### config.mk
export PLATFORM = ihp-sg13g2
export DESIGN_NAME = serial_addsub_ovf_flat
export DESIGN_NICKNAME = d
export VERILOG_FILES = /design/src/rtl/serial_addsub_ovf_if.sv /design/src/rtl/serial_addsub_ovf.sv /design/src/flat_wrapper.sv
export SDC_FILE = /design/constraint.sdc
export NUM_CORES = 1
export LEC_CHECK = 0
export BUFFER_PORTS_ARGS = -buffer_cell sg13g2_buf_1
export CORE_MARGIN = 30
export CORE_UTILIZATION = 54
export CTS_CLUSTER_SIZE = 4
export DETAILED_ROUTE_END_ITERATION = 8
export PLACE_DENSITY = 0.8
export SLEW_MARGIN = 20
export SYNTH_ARGS = -nofsm -noshare
export SYNTH_HDL_FRONTEND = slang
export SYNTH_SLANG_ARGS = --single-unit
### constraint.sdc
create_clock -name clk -period 1.2 [get_ports clk]
set_input_delay 0.06 -clock clk [delete_from_list [all_inputs] [get_ports clk]]
set_output_delay 0.06 -clock clk [all_outputs]
set_load 0.005 [all_outputs]
### src/rtl/serial_addsub_ovf_if.sv
// ============================================================================
// Module   : serial_addsub_ovf_if
// Purpose  : Request/result bundle for the bit-serial adder/subtractor.
// Revision : 1.0  initial release
// ============================================================================
`default_nettype none

interface serial_addsub_ovf_if #(
  parameter int WIDTH = 4
);
  logic             start;
  logic             sub;
  logic [WIDTH-1:0] A;
  logic [WIDTH-1:0] B;
  logic             busy;
  logic             done;
  logic [WIDTH-1:0] A_q;
  logic [WIDTH-1:0] Belp;
  logic [WIDTH-1:0] S;
  logic             ovf;
  logic             val;

  modport master (
    output start, sub, A, B,
    input  busy, done, A_q, Belp, S, ovf, val
  );

  modport slave (
    input  start, sub, A, B,
    output busy, done, A_q, Belp, S, ovf, val
  );
endinterface

`default_nettype wire

### src/rtl/serial_addsub_ovf.sv
// ============================================================================
// Module   : serial_addsub_ovf
// Purpose  : Bit-serial two's-complement add/subtract, LSB first, with
//            signed overflow flag. Optional SERIAL_ADDSUB_SAT_EN clamps S.
// Revision : 1.0  initial release
// ============================================================================
`default_nettype none

module serial_addsub_ovf #(
  parameter int WIDTH = 4
) (
  input  logic                 clk,
  input  logic                 rst_n,
  serial_addsub_ovf_if.slave   bus
);

  localparam int                IDX_W    = (WIDTH > 1) ? $clog2(WIDTH) : 1;
  localparam logic [IDX_W-1:0]  LAST_IDX = IDX_W'(WIDTH - 1);

  typedef enum logic [1:0] {
    ST_IDLE = 2'd0,
    ST_RUN  = 2'd1,
    ST_DONE = 2'd2
  } state_t;

  state_t           state_q;
  state_t           state_d;
  logic [WIDTH-1:0] a_q;
  logic [WIDTH-1:0] belp_q;
  logic [WIDTH-1:0] s_q;
  logic [WIDTH-1:0] s_upd;
  logic [IDX_W-1:0] idx_q;
  logic             carry_q;
  logic             busy_q;
  logic             done_q;
  logic             ovf_q;
  logic             accept;
  logic             last_bit;
  logic             sum_bit;
  logic             carry_out;
  logic             bit_ovf;

  always_ff @(posedge clk) begin
    if (!rst_n) state_q <= ST_IDLE;
    else        state_q <= state_d;
  end

  always_comb begin
    state_d  = state_q;
    accept   = 1'b0;
    last_bit = 1'b0;
    case (state_q)
      ST_IDLE, ST_DONE: begin
        if (bus.start) begin
          accept  = 1'b1;
          state_d = ST_RUN;
        end else begin
          state_d = ST_IDLE;
        end
      end
      ST_RUN: begin
        if (idx_q == LAST_IDX) begin
          last_bit = 1'b1;
          state_d  = ST_DONE;
        end
      end
      default: state_d = ST_IDLE;
    endcase

    sum_bit   = a_q[idx_q] ^ belp_q[idx_q] ^ carry_q;
    carry_out = (a_q[idx_q] & belp_q[idx_q]) | (a_q[idx_q] & carry_q) |
                (belp_q[idx_q] & carry_q);
    // Only meaningful on the MSB step: carry-in differs from carry-out.
    bit_ovf   = carry_q ^ carry_out;
    s_upd     = s_q;
    s_upd[idx_q] = sum_bit;
  end

  always_ff @(posedge clk) begin
    if (!rst_n) begin
      a_q     <= '0;
      belp_q  <= '0;
      s_q     <= '0;
      idx_q   <= '0;
      carry_q <= 1'b0;
      busy_q  <= 1'b0;
      done_q  <= 1'b0;
      ovf_q   <= 1'b0;
    end else if (accept) begin
      a_q     <= bus.A;
      belp_q  <= bus.sub ? ~bus.B : bus.B;
      carry_q <= bus.sub;
      s_q     <= '0;
      idx_q   <= '0;
      ovf_q   <= 1'b0;
      busy_q  <= 1'b1;
      done_q  <= 1'b0;
    end else if (state_q == ST_RUN) begin
      s_q     <= s_upd;
      carry_q <= carry_out;
      idx_q   <= idx_q + 1'b1;
      done_q  <= 1'b0;
      if (last_bit) begin
        idx_q  <= '0;
        ovf_q  <= bit_ovf;
        busy_q <= 1'b0;
        done_q <= 1'b1;
`ifdef SERIAL_ADDSUB_SAT_EN
        if (bit_ovf) begin
          s_q <= a_q[WIDTH-1] ? {1'b1, {(WIDTH-1){1'b0}}}
                              : {1'b0, {(WIDTH-1){1'b1}}};
        end
`endif
      end
    end else begin
      done_q <= 1'b0;
    end
  end

  assign bus.busy = busy_q;
  assign bus.done = done_q;
  assign bus.A_q  = a_q;
  assign bus.Belp = belp_q;
  assign bus.S    = s_q;
  assign bus.ovf  = ovf_q;
  assign bus.val  = ~ovf_q;

endmodule

`default_nettype wire
### src/flat_wrapper.sv
// flat-port wrapper written by rule: the top's interface ports become plain ports
module serial_addsub_ovf_flat 
#(
  parameter int WIDTH = 4
)
  (clk, rst_n, bus_start, bus_sub, bus_A, bus_B, bus_busy, bus_done, bus_A_q, bus_Belp, bus_S, bus_ovf, bus_val);
  serial_addsub_ovf_if #(.WIDTH(WIDTH)) bus_i ();
  input  logic clk;
  input  logic rst_n;
  input wire logic [$bits(bus_i.start)-1:0] bus_start;
  input wire logic [$bits(bus_i.sub)-1:0] bus_sub;
  input wire logic [$bits(bus_i.A)-1:0] bus_A;
  input wire logic [$bits(bus_i.B)-1:0] bus_B;
  output wire logic [$bits(bus_i.busy)-1:0] bus_busy;
  output wire logic [$bits(bus_i.done)-1:0] bus_done;
  output wire logic [$bits(bus_i.A_q)-1:0] bus_A_q;
  output wire logic [$bits(bus_i.Belp)-1:0] bus_Belp;
  output wire logic [$bits(bus_i.S)-1:0] bus_S;
  output wire logic [$bits(bus_i.ovf)-1:0] bus_ovf;
  output wire logic [$bits(bus_i.val)-1:0] bus_val;
  assign bus_i.start = bus_start;
  assign bus_i.sub = bus_sub;
  assign bus_i.A = bus_A;
  assign bus_i.B = bus_B;
  assign bus_busy = bus_i.busy;
  assign bus_done = bus_i.done;
  assign bus_A_q = bus_i.A_q;
  assign bus_Belp = bus_i.Belp;
  assign bus_S = bus_i.S;
  assign bus_ovf = bus_i.ovf;
  assign bus_val = bus_i.val;
  serial_addsub_ovf #(.WIDTH(WIDTH)) u_core (.clk(clk), .rst_n(rst_n), .bus(bus_i));
endmodule
==> flow_metrics.py <==
metrics = {
    "synthesis": {
        "yosysUniqueCellTypes": 29,
        "post-synth-top-area-cell": "dfrbpq_1",
        "netlist_area_mm2": 0.00212,
        "synth.area.top_cells": "dfrbpq_1 (46%), mux2_1 (7.7%), xnor2_1 (4.8%)",
        "synth.most_common_cell": "dfrbpq_1",
        "synthesis.yosys.warnings": 1,
        "syn_area_per_cell_um2": 17.5,
        "ys_seq_area_share_pct": 46.2,
        "synth_top_cells_by_count": "dfrbpq_1 (20), and2_1 (10), mux2_1 (9), o21ai_1 (9), nand2_1 (8)",
        "post_synth_inst_count": 121,
        "synth_seq_cells": 20,
        "synthFlopType": "dfrbpq_1",
        "synth_top_cell_area_share_pct": 46.2,
    },
    "drt": {
        "drt_drc_violations_left": 0,
        "number_of_vias_in_the_routed_layout": 979,
        "drt_pass1_iterations": 4,
        "drt-vias-per-instance": 5.56,
        "drt_iter0_markers": 67,
        "wl_um": 4080,
        "postRouteAntennaNets": 0,
        "wirelength_per_cell_um": 23.2,
    },
    "clock_tree": {
        "insertion_delay_ns": 0.20,
        "cts_buffer_depth": 2,
        "cts_root_buf": "buf_2",
        "cts_tree": "done",
        "cts.htree.levels": 2,
        "cts_hold_buf": 0,
        "reg_clk_slew_reported_paths_ns": 0.06,
        "cts_made_buffers": 5,
        "clkSinkCount": 20,
    },
    "timing": {
        "finalCriticalPeriod_ns": 1.10,
        "final_hold_violation_count": 0,
        "fin_skew_ns": 0.00427,
        "setup_viol": 0,
        "timing_max_transition_violations_final": 0,
        "fanout_violations": 0,
        "timing.final.ws_setup_ns": 0.101,
        "rsz0062_at_grt": "no",
        "max_slew_margin_pct": 90.9,
        "timing.fmax_mhz": 910,
        "worst-slew-pin-transition_ns": 0.229,
        "final.setup.tns_ns": 0,
        "final.period_utilization_pct": 91.6,
    },
    "global_routing": {
        "grt_pass1_vias": 967,
        "grt_first_pass_wirelength_um": 6490,
        "gr-total-overflow": 0,
        "grt_max_degree": 9,
        "groute.usage.overall_pct": 3.90,
        "grt_antenna_before_repair": 0,
    },
    "placement": {
        "detailed_place_hpwl_um": 3410,
        "detailedPlace.worstSlack_ns": 0.0749,
        "routabilityCongestion": 0.522,
        "place_area_mm2": 0.00242,
        "port-buffer-count": 27,
    },
    "cells_and_area": {
        "layout.filler_cells": 191,
        "area.growth.synth_to_final_pct": 17.1,
        "multi_input_area_um2": 989,
        "ff_latch_area_um2": 980,
        "n_antenna_cell": 0,
        "final_layout_size_suffix_gt1_share_pct": 4.55,
        "layout.nets": 190,
        "layout.cell_area.non_filler_mm2": 0.00249,
    },
    "critical_path": {
        "cp-start-kind": "register",
        "crit_type": "reg2reg",
        "crit_path_max_fanout": 8,
        "end_kind": "register",
        "worstPathRequired_ns": 1.28,
        "data_arrival_time_at_the_worst_slack_endpoint_ns": 1.18,
    },
    "power_and_ir_drop": {
        "clock_network_fraction_of_total_power_pct": 16.4,
        "internal_power_uw": 1110,
        "power.switching_fraction_pct": 18.1,
        "power_frac_comb_pct": 12.8,
        "p_leak_uw": 0.0917,
        "p_per_area_mw_per_mm2": 543,
        "vdd_drop_max_mv": 3.56,
        "total_power_of_the_final_layout_uw": 1350,
        "sequentialPowerShare_pct": 70.8,
        "p_switching_uw": 244,
    },
    "floorplan": {
        "floorplan.die_area_mm2": 0.0151,
        "pin_count": 28,
        "start_util_pct": 56.3,
        "die_x_um": 123,
        "core-area_mm2": 0.00377,
        "placementRows": 16,
        "floorplan.die.height_um": 123,
        "tap_cells": 0,
    },
    "hold_path": {
        "worst_min_path_class": "in2reg",
    },
    "run": {
        "max-cap-violations": 0,
    },
    "outcome": {
        "run_status": "finished clean",
    },
}
-- final timing paths --
| check | startpoint | endpoint | slack [ns] | cells after the start |
|---|---|---|---|---|
| worst max-delay path | u_core.idx_q[0] | u_core.bus.S[1] | 0.10 | 4 |
| worst min-delay path | bus_start | u_core.idx_q[0] | 0.09 | 4 |
| worst max register to register | u_core.idx_q[0] | u_core.bus.S[1] | 0.10 | 4 |
| worst min register to register | u_core.bus.S[0] | u_core.bus.S[0] | 0.30 | 2 |
-- registers in the layout, summed over array words and instances, names as in the netlist --
signal           count
u_core.bus.A_q       4
u_core.bus.Belp      4
u_core.bus.S         4
u_core.bus.busy      1
u_core.bus.done      1
u_core.bus.ovf       1
u_core.carry_q       1
u_core.idx_q         2
u_core.state_q       2
-- through the flow --
stage / utilization, % / hold WS (ns) / std cells
floorplan: - / 0.182 / 140
global placement: 64.0 / 0.276 / 170
detailed placement: 64.0 / 0.286 / 170
CTS: 65.2 / 0.0878 / 175
global route: 65.9 / 0.100 / 176
finish: 65.9 / 0.0886 / 176
-- worst max-delay path, stage by stage (launching register included) --
cell,delay [ns]
dfrbpq_1,0.33
mux4_1,0.32
buf_8,0.10
nor4_1,0.16
nor4_1,0.08
-- metal layers --
layer | GRT usage (%) | routed length [um] | part of all wire [%]
Metal4 | 0 | 140 | 3.4
Metal5 | 0 | 0 | 0
Metal2 | 10.6 | 2320 | 57
Metal3 | 5.56 | 1620 | 40
-- kinds of logic after synthesis --
family / Yosys count / synth area share [%]
mux: 11 / 11.3
xor+xnor: 8 / 5.47
compound gates: 15 / 6.67
flops: 20 / 46.2
buf+inv: 13 / 6.92
simple gates: 53 / 23.2
other cells: 1 / 0.342
-- area by class of cell --
cell class / count / area share (%)
clock buffer: 5 / 1.82
inverter: 6 / 1.39
multi-input combinational: 87 / 39.8
sequential: 20 / 39.4
tie: 20 / 5.84
timing repair buffer: 38 / 11.8
-- placed cells by master, fill, tap and decap left out, types with 3 or more instances in the layout --
| master | synthesis | final |
|---|---|---|
| o21ai_1 | 9 | 9 |
| a21oi_1 | 4 | 4 |
| and2_1 | 10 | 10 |
| or2_1 | 3 | 3 |
| buf_1 | 4 | 37 |
| nand2_1 | 8 | 8 |
| and3_1 | 3 | 3 |
| xnor2_1 | 7 | 7 |
| dfrbpq_1 | 20 | 20 |
| nor2_1 | 7 | 7 |
| mux2_1 | 9 | 9 |
| nand2b_1 | 4 | 4 |
| nand4_1 | 6 | 6 |
| tiehi | 1 | 20 |
| nor4_1 | 3 | 3 |
| inv_1 | 5 | 5 |
| buf_2 | 0 | 5 |
| nand3_1 | 3 | 3 |
-- what timing repair did --
action                                  4_1_cts  5_1_grt
endpoints found under the hold margin         0        0
endpoints found under the setup margin        0        1
setup buffers                                 0        1
resized for setup                             0        0
-- power groups by stage --
stage / combinational (uW) / clock (uW) / sequential [uW]
3_3_place_gp: 161 / 0 / 969
2_1_floorplan: 135 / 0 / 962
6_report: 173 / 221 / 956
5_1_grt: 193 / 252 / 957
3_5_place_dp: 167 / 0 / 971
4_1_cts: 167 / 226 / 956
Power figures use the tool's default switching activity.
